## src/rtl/pipeline_ctrl.sv

```systemverilog
// Hazard, forwarding and memory-freeze controller for the 5-stage RV32I pipeline.
// Define PERF_CNT_EN to add the stall_cnt/flush_cnt performance counters.
module pipeline_ctrl #(
    parameter int unsigned REG_ADDR_WIDTH = 5,
    parameter int unsigned MEM_TIMEOUT    = 64
`ifdef PERF_CNT_EN
    ,
    parameter int unsigned CNT_WIDTH      = 32
`endif
) (
    input  logic                      clk,
    input  logic                      rst_n,
    input  logic [REG_ADDR_WIDTH-1:0] Rs1_D,
    input  logic [REG_ADDR_WIDTH-1:0] Rs2_D,
    input  logic [REG_ADDR_WIDTH-1:0] Rs1_E,
    input  logic [REG_ADDR_WIDTH-1:0] Rs2_E,
    input  logic [REG_ADDR_WIDTH-1:0] Rd_E,
    input  logic                      Load_E,
    input  logic                      PCSrc_E,
    input  logic [REG_ADDR_WIDTH-1:0] Rd_M,
    input  logic                      RegWrite_M,
    input  logic [REG_ADDR_WIDTH-1:0] Rd_W,
    input  logic                      RegWrite_W,
    input  logic                      dmem_req_M,
    input  logic                      dmem_ready,
    input  logic                      imem_ready,
    output logic                      Stall_F,
    output logic                      Stall_D,
    output logic                      Stall_E,
    output logic                      Stall_M,
    output logic                      Stall_W,
    output logic                      Flush_D,
    output logic                      Flush_E,
    output logic [1:0]                ForwardA_E,
    output logic [1:0]                ForwardB_E,
    output logic                      mem_err
`ifdef PERF_CNT_EN
    ,
    output logic [CNT_WIDTH-1:0]      stall_cnt,
    output logic [CNT_WIDTH-1:0]      flush_cnt
`endif
);

    localparam int unsigned WAIT_W = $clog2(MEM_TIMEOUT + 1);

    typedef enum logic [1:0] {
        BOOT     = 2'd0,
        RUN      = 2'd1,
        MEM_WAIT = 2'd2,
        HALT     = 2'd3
    } state_e;

    state_e              state_q, state_d;
    logic [WAIT_W-1:0]   wait_cnt_q, wait_cnt_d;
    logic                mem_err_q, mem_err_d;
    logic                load_use;
    logic                run_rules;

    always_comb begin
        load_use = Load_E && (Rd_E != '0) && ((Rd_E == Rs1_D) || (Rd_E == Rs2_D));
    end

    // Next state and same-cycle stall/flush control.
    always_comb begin
        state_d    = state_q;
        wait_cnt_d = wait_cnt_q;
        mem_err_d  = mem_err_q;
        run_rules  = 1'b0;
        Stall_F    = 1'b0;
        Stall_D    = 1'b0;
        Stall_E    = 1'b0;
        Stall_M    = 1'b0;
        Stall_W    = 1'b0;
        Flush_D    = 1'b0;
        Flush_E    = 1'b0;

        unique case (state_q)
            BOOT: begin
                Flush_D = 1'b1;
                Flush_E = 1'b1;
                state_d = RUN;
            end
            RUN: begin
                wait_cnt_d = '0;
                if (dmem_req_M && !dmem_ready) begin
                    {Stall_F, Stall_D, Stall_E, Stall_M, Stall_W} = 5'b11111;
                    wait_cnt_d = WAIT_W'(1);
                    state_d    = MEM_WAIT;
                end else begin
                    run_rules = 1'b1;
                end
            end
            MEM_WAIT: begin
                if (!dmem_ready) begin
                    {Stall_F, Stall_D, Stall_E, Stall_M, Stall_W} = 5'b11111;
                    // Counter holds the frozen-cycle count including this one; stops at the limit.
                    if ((32'(wait_cnt_q) + 32'd1) >= MEM_TIMEOUT) begin
                        wait_cnt_d = WAIT_W'(MEM_TIMEOUT);
                        mem_err_d  = 1'b1;
                        state_d    = HALT;
                    end else begin
                        wait_cnt_d = wait_cnt_q + WAIT_W'(1);
                    end
                end else begin
                    run_rules  = 1'b1;
                    wait_cnt_d = '0;
                    state_d    = RUN;
                end
            end
            HALT: begin
                {Stall_F, Stall_D, Stall_E, Stall_M, Stall_W} = 5'b11111;
            end
            default: begin
                state_d = BOOT;
            end
        endcase

        if (run_rules) begin
            if (PCSrc_E) begin
                Flush_D = 1'b1;
                Flush_E = 1'b1;
            end else if (load_use) begin
                Stall_F = 1'b1;
                Stall_D = 1'b1;
                Flush_E = 1'b1;
            end else if (!imem_ready) begin
                Stall_F = 1'b1;
                Flush_D = 1'b1;
            end
        end
    end

    // Operand forwarding; the younger result in M wins over W.
    always_comb begin
        ForwardA_E = 2'b00;
        ForwardB_E = 2'b00;
        if (RegWrite_M && (Rd_M != '0) && (Rd_M == Rs1_E)) begin
            ForwardA_E = 2'b10;
        end else if (RegWrite_W && (Rd_W != '0) && (Rd_W == Rs1_E)) begin
            ForwardA_E = 2'b01;
        end
        if (RegWrite_M && (Rd_M != '0) && (Rd_M == Rs2_E)) begin
            ForwardB_E = 2'b10;
        end else if (RegWrite_W && (Rd_W != '0) && (Rd_W == Rs2_E)) begin
            ForwardB_E = 2'b01;
        end
    end

    always_ff @(posedge clk or negedge rst_n) begin
        if (!rst_n) begin
            state_q    <= BOOT;
            wait_cnt_q <= '0;
            mem_err_q  <= 1'b0;
        end else begin
            state_q    <= state_d;
            wait_cnt_q <= wait_cnt_d;
            mem_err_q  <= mem_err_d;
        end
    end

    assign mem_err = mem_err_q;

`ifdef PERF_CNT_EN
    logic [CNT_WIDTH-1:0] stall_cnt_q, stall_cnt_d;
    logic [CNT_WIDTH-1:0] flush_cnt_q, flush_cnt_d;
    logic                 branch_fire;

    // Saturating counters; a branch counts only when it wins the RUN priority.
    always_comb begin
        stall_cnt_d = stall_cnt_q;
        flush_cnt_d = flush_cnt_q;
        branch_fire = run_rules && PCSrc_E;
        if (Stall_F && (stall_cnt_q != '1)) begin
            stall_cnt_d = stall_cnt_q + CNT_WIDTH'(1);
        end
        if (branch_fire && (flush_cnt_q != '1)) begin
            flush_cnt_d = flush_cnt_q + CNT_WIDTH'(1);
        end
    end

    always_ff @(posedge clk or negedge rst_n) begin
        if (!rst_n) begin
            stall_cnt_q <= '0;
            flush_cnt_q <= '0;
        end else begin
            stall_cnt_q <= stall_cnt_d;
            flush_cnt_q <= flush_cnt_d;
        end
    end

    assign stall_cnt = stall_cnt_q;
    assign flush_cnt = flush_cnt_q;
`endif

endmodule

```

## config.mk

```make
export PLATFORM = asap7
export DESIGN_NAME = pipeline_ctrl
export DESIGN_NICKNAME = d
export VERILOG_FILES = /design/src/rtl/pipeline_ctrl.sv
export SDC_FILE = /design/constraint.sdc
export NUM_CORES = 1
export LEC_CHECK = 0
export BUFFER_PORTS_ARGS = -buffer_cell BUFx2_ASAP7_75t_R
export CAP_MARGIN = 0
export CORE_ASPECT_RATIO = 1.1
export CORE_MARGIN = 2.5
export CORE_UTILIZATION = 30
export CORNER = BC
export DETAILED_ROUTE_END_ITERATION = 10
export PLACE_DENSITY = 0.56
export SLEW_MARGIN = 20
export SYNTH_ARGS = -nofsm -noshare
export SYNTH_HDL_FRONTEND = slang
export SYNTH_SLANG_ARGS = --single-unit
```

## constraint.sdc

```tcl
# times in ps, capacitances in fF
create_clock -name clk -period 240 [get_ports clk]
set_clock_uncertainty 5 [all_clocks]
set_input_delay 0 -clock clk [delete_from_list [all_inputs] [get_ports clk]]
set_output_delay 0 -clock clk [all_outputs]
set_load 2 [all_outputs]
```

### After elaboration in Yosys (flattened, before gate mapping)

Index checks and enable logic that the tools add are counted.
Widths: inputs -> output; s select.

| word-level totals | value |
|---|---|
| register bits after elaboration | 10 |
| bits of input ports | 44 |
| output and inout bits | 12 |
| word-level logic and storage cells | 70 |

| operators by class | value |
|---|---|
| add/sub/neg operators | 2 |
| $lt $le $gt $ge | 1 |
| equal/unequal tests | 11 |
| mux-type cells | 33 |
| bitwise logic cells | 1 |
| reduce and logical (&&, ||, !) cells | 19 |

Operators by type and width:

| kind | number |
|---|---|
| $eq 5x5->1 | 6 |
| $mux 1 | 22 |
| $reduce_bool 5->1 | 3 |
| $mux 7 | 2 |
| $pmux 7 s2 | 1 |
| $mux 2 | 5 |
| $logic_and 1x1->1 | 9 |
| $add 7x1->8 const B | 1 |
| $ge 8x7->1 const B | 1 |
| $add 7x1->7 const B | 1 |
| $pmux 2 s3 | 1 |
| $reduce_and 3->1 | 2 |
| $eq 2x2->1 const B | 2 |
| $ne 3x3->1 const B | 1 |
| $pmux 1 s3 | 1 |
| $reduce_bool 3->1 | 1 |
| $eq 2x1->1 const B | 1 |
| $logic_not 2->1 | 1 |
| $ne 2x2->1 const B | 1 |
| $pmux 1 s2 | 1 |
| $reduce_bool 2->1 | 1 |
| $logic_not 1->1 | 1 |
| $logic_or 1x1->1 | 1 |
| $not 1->1 | 1 |

### Depth between registers and ports, before layout

Gate-level depths: netlist of run 1.

| logic depth | value |
|---|---|
| depth in word-level cells | 8 |
| depth in mapped cells | 5 |

### Least setup slack after synthesis of run 1

OpenSTA, ideal clock, no wires.

| timing | value |
|---|---|
| path type | register to register |
| start point | register state_q[0] |
| end point | register wait_cnt_q[3] |
| arrival time | 156.9 ps |
| required time | 220.4 ps |
| slack | 63.5 ps |
| cell stages (with the launch flop) | 6 |
| path buffers | 1 |
| clock period less this slack | 176.5 ps |
| path through | DFFASRHQNx1 > BUFx4f > XNOR2x1 > OR4x1 > XOR2x2 > AND2x2 |

| between the ends | value |
|---|---|
| cells in the longest elaborated chain, start to end | 2 |

RTL lines:

| element | line | text |
|---|---|---|
| start, declared | 53 | `state_e state_q, state_d;` |
| start signal, assigned | 155 | `state_q <= state_d;` |
| $eq 2x2->1 or $eq 2x1->1 (tied branches) | 77 | `unique case (state_q)` |
| $pmux 7 s2 or $reduce_bool 2->1 (tied branches) | n/a |  |
| end signal, assigned | 156 | `wait_cnt_q <= wait_cnt_d;` |
| end, declared | 54 | `logic [WAIT_W-1:0] wait_cnt_q, wait_cnt_d;` |

Several ways; a longest one is shown, not always the timed one.
A chain may end at the register's enable or synchronous reset.

### Worst setup path after layout of run 1

| timing | value |
|---|---|
| start point | register state_q[0] |
| end point | output Flush_E |

| between the ends | value |
|---|---|
| cells in the longest elaborated chain, start to end | 5 |

RTL lines:

| element | line | text |
|---|---|---|
| $logic_not 2->1 | 77 |  |
| $mux 1 | 77 |  |
| $mux 1 | 122 | `end else if (load_use) begin` |
| $mux 1 | 119 | `if (PCSrc_E) begin` |
| $mux 1 * | 118 | `if (run_rules) begin` |
| end, declared | 33 | `output logic Flush_E,` |

Every way passes the cells marked *; elsewhere a longest branch is shown, timed or not.

==> results of run 1 <==
## what timing repair did
item,4_1_cts,5_1_grt
endpoints found under the hold margin,14,0
setup endpoints to repair,0,0
hold buffers,8,0
## cells in the final DEF (no fill, tap or decap), types with 4 or more instances in the layout
cell / count
OR3x1: 4
OR2x2: 4
XOR2x2: 12
DFFASRHQNx1: 10
OA21x2: 5
AND4x1: 5
INVx1: 8
NAND2x1: 9
OA211x2: 6
AND2x2: 4
XNOR2x2: 20
TIEHIx1: 10
OAI21x1: 5
OR4x1: 4
BUFx2: 66
## routing by layer
metal	routed length (um)	vias up	part of all wire (%)
M3	210	87	44
M7	0	-	0
M2	137	736	29
M1	-	565	-
M6	0	0	0
M4	57	42	12
M5	67	0	14
## critical path, stage by stage (launching register included)
cell         delay, ps
DFFASRHQNx1         71
INVx3               19
OA211x2             37
OA211x2             24
AO221x1             20
BUFx2               16
## logic make-up (layout without fill, tap and decap cells)
kind of cell,count (synthesis),count (layout),share of synthesized area (%)
other,1,10,0.257
XOR/XNOR,33,33,31.1
flip-flops,10,10,22.2
AND/OR/NAND/NOR,41,41,23.3
buffers and inverters,14,75,5.39
AO/OA/AOI/OAI,25,25,17.7
## power by group through the flow
stage / registers (mW) / clock network [mW] / logic [mW]
after CTS: 0.0417 / 0.0379 / 0.0701
after global placement: 0.0428 / 0 / 0.0666
after detailed placement: 0.0428 / 0 / 0.0675
after global routing: 0.0417 / 0.0393 / 0.0724
after floorplan: 0.0428 / 0 / 0.0403
final: 0.0417 / 0.0374 / 0.0698
## final cells by class
type	count	area, sq um
fill	288	30.5
multi-input combinational	99	12.3
timing repair buffer	63	4.59
sequential	10	3.79
tap	56	1.63
tie	10	0.437
inverter	9	0.423
clock buffer	3	0.219
## per-stage QoR
stage | hold slack [ps] | worst slack (ps) | util (%) | instances | instance area [sq um]
2_1_floorplan | -21.9 | 63.5 | - | 133 | 17.4
3_3_place_gp | -0.0115 | 43.3 | 41.9 | 239 | 22.6
3_5_place_dp | -0.00579 | 41.4 | 41.9 | 239 | 22.6
4_1_cts | 3.82 | 16.8 | 43.4 | 250 | 23.4
5_1_grt | 5.71 | 10.3 | 43.4 | 250 | 23.4
6_report | 3.75 | 15.9 | 43.4 | 250 | 23.4
## sequential cells by signal, indices dropped and copies added, names as in the netlist
signal      count
mem_err         1
state_q         2
wait_cnt_q      7
## path summary, 6_finish.rpt
check | endpoint | slack (ps) | startpoint
min in group asynchronous | wait_cnt_q[1]$_DFFE_PN0P_ | 10 | rst_n
setup / recovery | Flush_E | 16 | state_q[0]$_DFFE_PN0P_
hold reg to reg | mem_err$_DFFE_PN0P_ | 33 | mem_err$_DFFE_PN0P_
max in group asynchronous | state_q[1]$_DFFE_PN0P_ | 208 | rst_n
setup reg to reg | wait_cnt_q[3]$_DFFE_PN0P_ | 39 | state_q[0]$_DFFE_PN0P_
hold / removal | state_q[1]$_DFFE_PN0P_ | 4 | dmem_ready
==> run metrics, run 1 <==
clock sinks 10; Post-layout nets 240; CTS tree done; # DRC 0; Worst-Skew Late Latency 29 ps; cell with the most instances after synthesis XNOR2x2; Distinct cells, synth 33; asr flop ratio synth 100%; Final Setup Violations 0; htree depth 1; top cells by area, synth DFFASRHQNx1 (22%), XNOR2x2 (19%), XOR2x2 (11%); Clk pwr share between 20% and 30%; RSZ-0062 raised after global routing false; die area 157 sq um; CP max FO 10; top cells by count, synth XNOR2x2 (20), XOR2x2 (12), DFFASRHQNx1 (10); remaining global-route overflow 0; Max-slew headroom approximately 77%; Switch Pwr roughly 46 uW; Max-Cap Viols 0; post-synthesis sequential element count 10; setup TNS 0 ps; area leader, netlist DFFASRHQNx1; final WL around 470 um; average routed wire per standard cell between 1.5 and 2 um; clock root buffer BUFx2; pwr/cell area ~6400 nW/um^2; GP Congestion approximately 0.54; M4 usage ~2.4%; post-synthesis instance total around 120; IO Port Bufs 55; Fmax achieved approximately 4500 MHz; Seq/Total Area, Yosys around 22%; ANT nets after route 0; R2R depth 4; GR peak layer M3; vias post-DR ~1.4k; vias in the first global route approximately 1.5k; Final Critical Period around 220 ps; hpwl dp ~430 um; Area growth syn-to-layout 37.2%; Resized cells post-CTS 0; PnR Total Power around 150 uW; Peak VDD IR between 1000 and 1500 uV; synthesized cell area roughly 17 sq um; Global Route Usage Sum 3.54%; share of cells above drive strength 1 slightly above 60%; Ports 56; Die Wd approximately 12 um; FP Rows 28; vias per cell 5.72; Worst Max-Slew Pin Slew around 74 ps; DRT iter0 DRCs 27; Core Footprint roughly 54 sq um; GR Layer Usage M2 around 5%; arrival time at the worst endpoint between 200 and 250 ps; internal power 103 uW; CP Capture Type output pin; final hold violation count 0; leak pwr around 15 nW; ys flop type DFFASRHQNx1; clk buf depth 2; sequential share of power between 20% and 30%; CP Launch Type flip-flop; count of pins over their slew limit 0; required time worst endpoint roughly 240 ps; Avg Inst Size Synth between 0.1 and 0.15 sq um; Inserted Clock Buffers 3; critical path class reg -> out; WHS Path Cells 4; Post-CTS Repair Setup Buffers 0; largest net degree at the start of global routing 11; Reg clk slew, reported paths between 10 and 15 ps; die height around 13 um; worst hold path class in -> reg; outcome finished clean; first-pass GRT wire length 706 um; initial core utilization between 30% and 40%; drt pass-1 iters 2; Warnings, synthesis 1; Gate power share roughly 47%; post-synth top area share about 22%; Final period util 93.4%; Net Sw Frac between 30% and 40%; M3 GRT Util under 10%; number of diodes 0
(Power assumes the default switching activity.)
==> run 2, diff against run 1 <==
--- a/config.mk
+++ b/config.mk
@@ -11,6 +11,7 @@
 export CORE_MARGIN = 2.5
 export CORE_UTILIZATION = 30
 export CORNER = BC
+export CTS_BUF_LIST = BUFx8_ASAP7_75t_R
 export DETAILED_ROUTE_END_ITERATION = 10
 export PLACE_DENSITY = 0.56
 export SLEW_MARGIN = 20
==> run 2 against run 1 <==
Critical path depth is the same; power up 28%; first-iteration DRC count up 15%; critical endpoint unchanged; highest routed layer unchanged.
==> run metrics, run 2 (synthesis gave the netlist of run 1 again) <==
clock root buffer BUFx8; worst r2r dst wait_cnt_q[3]$_DFFE_PN0P_; final WL 471 um (-0.21%); Die Wd 12.2 um (unchanged); Fmax achieved 4410 MHz (-1.1%); critical path class reg -> out; CP Buf/Inv Count 2 (unchanged); hpwl dp 425 um (unchanged); most flop-heavy register wait_cnt_q; Peak VDD IR 2810 uV (+170%); clock sinks 10 (unchanged); Sequential Area 3.79 sq um (unchanged); CP Launch Type flip-flop; commonest cells after routing, fill and taps aside BUFx2 (63), XNOR2x2 (20), XOR2x2 (12); htree depth 1 (unchanged); CP Capture Type output pin; Ports 56 (unchanged); Max-Cap Viols 0 (unchanged); critical path's top delay family compound AO/OA/AOI/OAI gates; placed cell area 22.6 sq um (unchanged); count of pins over their slew limit 0 (unchanged); Worst-Skew Late Latency 32 ps (+3 ps); leak pwr 15.5 nW (+2.1%); DRT iter0 DRCs 31 (+15%); vias post-DR 1448 (+1.3%); critical path depth 5 (unchanged); initial core utilization 31.6% (unchanged); FP Rows 28 (unchanged); CP startpoint state_q[0]$_DFFE_PN0P_; final hold violation count 0 (unchanged); IO Port Bufs 55 (unchanged); fillers 292 (+1.4%); die area 157 sq um (unchanged); WHS Path Cells 4 (unchanged); Global Route Usage Sum 3.60% (+0.061 points); Worst Max-Slew Pin Slew 74.1 ps (+0.163 ps); setup TNS 0 ps (unchanged); Max-slew headroom 76.8% (about the same); leading cell type in the layout, fill and taps excluded BUFx2; Post-CTS Repair Setup Buffers 0 (unchanged); clk buf depth 2 (unchanged); remaining global-route overflow 0 (unchanged); R2R depth 4 (unchanged); outcome finished clean; vias per cell 5.79 (+1.3%); Reg-to-Reg Start state_q[0]$_DFFE_PN0P_; CP max stage delay 70 ps (about the same); vias in the first global route 1511 (+0.87%); Post-layout nets 240 (unchanged); Reg clk slew, reported paths 8 ps (-5 ps); average routed wire per standard cell 1.88 um (-0.21%); Inserted Clock Buffers 3 (unchanged); R2R setup slack 39 ps (about the same); worst setup path end Flush_E; CTS tree done; CP max FO 10 (unchanged); pwr/cell area 8050 nW/um^2 (+27%); arrival time at the worst endpoint 222 ps (+3 ps); critical path, cell by cell INVx3, OA211x2, OA211x2, AO221x1, BUFx2; RSZ-0062 raised after global routing false; drt pass-1 iters 2 (unchanged); slowest CP cell DFFASRHQNx1; worst hold path class in -> reg; Final period util 94.4% (+1.0 points); required time worst endpoint 235 ps (about the same); first-pass GRT wire length 710 um (+0.57%); largest net degree at the start of global routing 11 (unchanged); Area growth syn-to-layout 39.0%; Final Critical Period 227 ps (+2.52 ps); # DRC 0 (unchanged); ANT nets after route 0 (unchanged); Core Footprint 53.9 sq um (unchanged); die height 12.9 um (unchanged); share of cells above drive strength 1 62.4% (unchanged); max FFs per register 7 (unchanged); finished layout cell area 23.7 sq um (+1.3%); number of diodes 0 (unchanged); Final Setup Violations 0 (unchanged); area of the multi-input gates 12.3 sq um (unchanged); GP Congestion 0.538 (unchanged); CP dominant cell by count OA211x2
==> run 2: cell count changes in the layout (fill, tap and decap cells not counted) <==
cell   previous run  this run
BUFx8             0         3
BUFx2            66        63
==> run 2: report_power, final <==
group	internal, mW	switching, mW
combinational	0.0447	0.0251
sequential	0.0420	0
clock	0.0564	0.0226
total	0.143	0.0477
==> run 2: repair_timing <==
| item | CTS | global route |
|---|---|---|
| resized for setup | 0 | 0 |
| endpoints found under the hold margin | 14 | 0 |
| hold buffers | 8 | 0 |
| setup endpoints to repair | 0 | 0 |
==> run 2: metal layers <==
layer  vias up  wire length (um)  GRT usage [%]
M1         565                 -              -
M5           0                69           3.59
M6           0                 0              0
M4          41                58           2.42
M3          93               206           6.76
M7           -                 0              0
M2         749               136           5.24
==> run 2: cell type report <==
| cell class | instances | share of cell area (%) |
|---|---|---|
| Multi-Input combinational cell | 99 | 51.9 |
| Inverter | 9 | 1.78 |
| Timing Repair Buffer | 63 | 19.4 |
| Tie cell | 10 | 1.85 |
| Tap cell | 56 | 6.89 |
| Sequential cell | 10 | 16.0 |
| Clock buffer | 3 | 2.22 |
==> run 2: how the worst min path moves through the flow <==
stage                    start                   endpoint  slack [ps]
finish              dmem_ready     state_q[1]$_DFFE_PN0P_           3
floorplan                rst_n        mem_err$_DFFE_PN0P_         -22
CTS                 dmem_ready     state_q[1]$_DFFE_PN0P_           2
global placement         rst_n  wait_cnt_q[5]$_DFFE_PN0P_       -0.01
detailed placement       rst_n  wait_cnt_q[5]$_DFFE_PN0P_      -0.006
global route        dmem_ready     state_q[1]$_DFFE_PN0P_           5
==> run 2: worst register-to-register path: cells and delay by family (launching register included) <==
| family | cells | stage delay (ps) |
|---|---|---|
| xor+xnor | 2 | 60 |
| simple gates | 2 | 53 |
| flops | 1 | 69 |
==> run 2: through the flow <==
stage                     cells  total power, mW  setup slack (ps)  util, %  hold WS (ps)
after floorplan             133           0.0831              63.5        -         -21.9
after global placement      239            0.109              43.3     41.9       -0.0115
after detailed placement    239            0.110              41.4     41.9      -0.00579
after CTS                   250            0.192              15.6     44.0          2.19
after global routing        250            0.196              9.21     44.0          4.90
final                       250            0.191              13.4     44.0          2.70
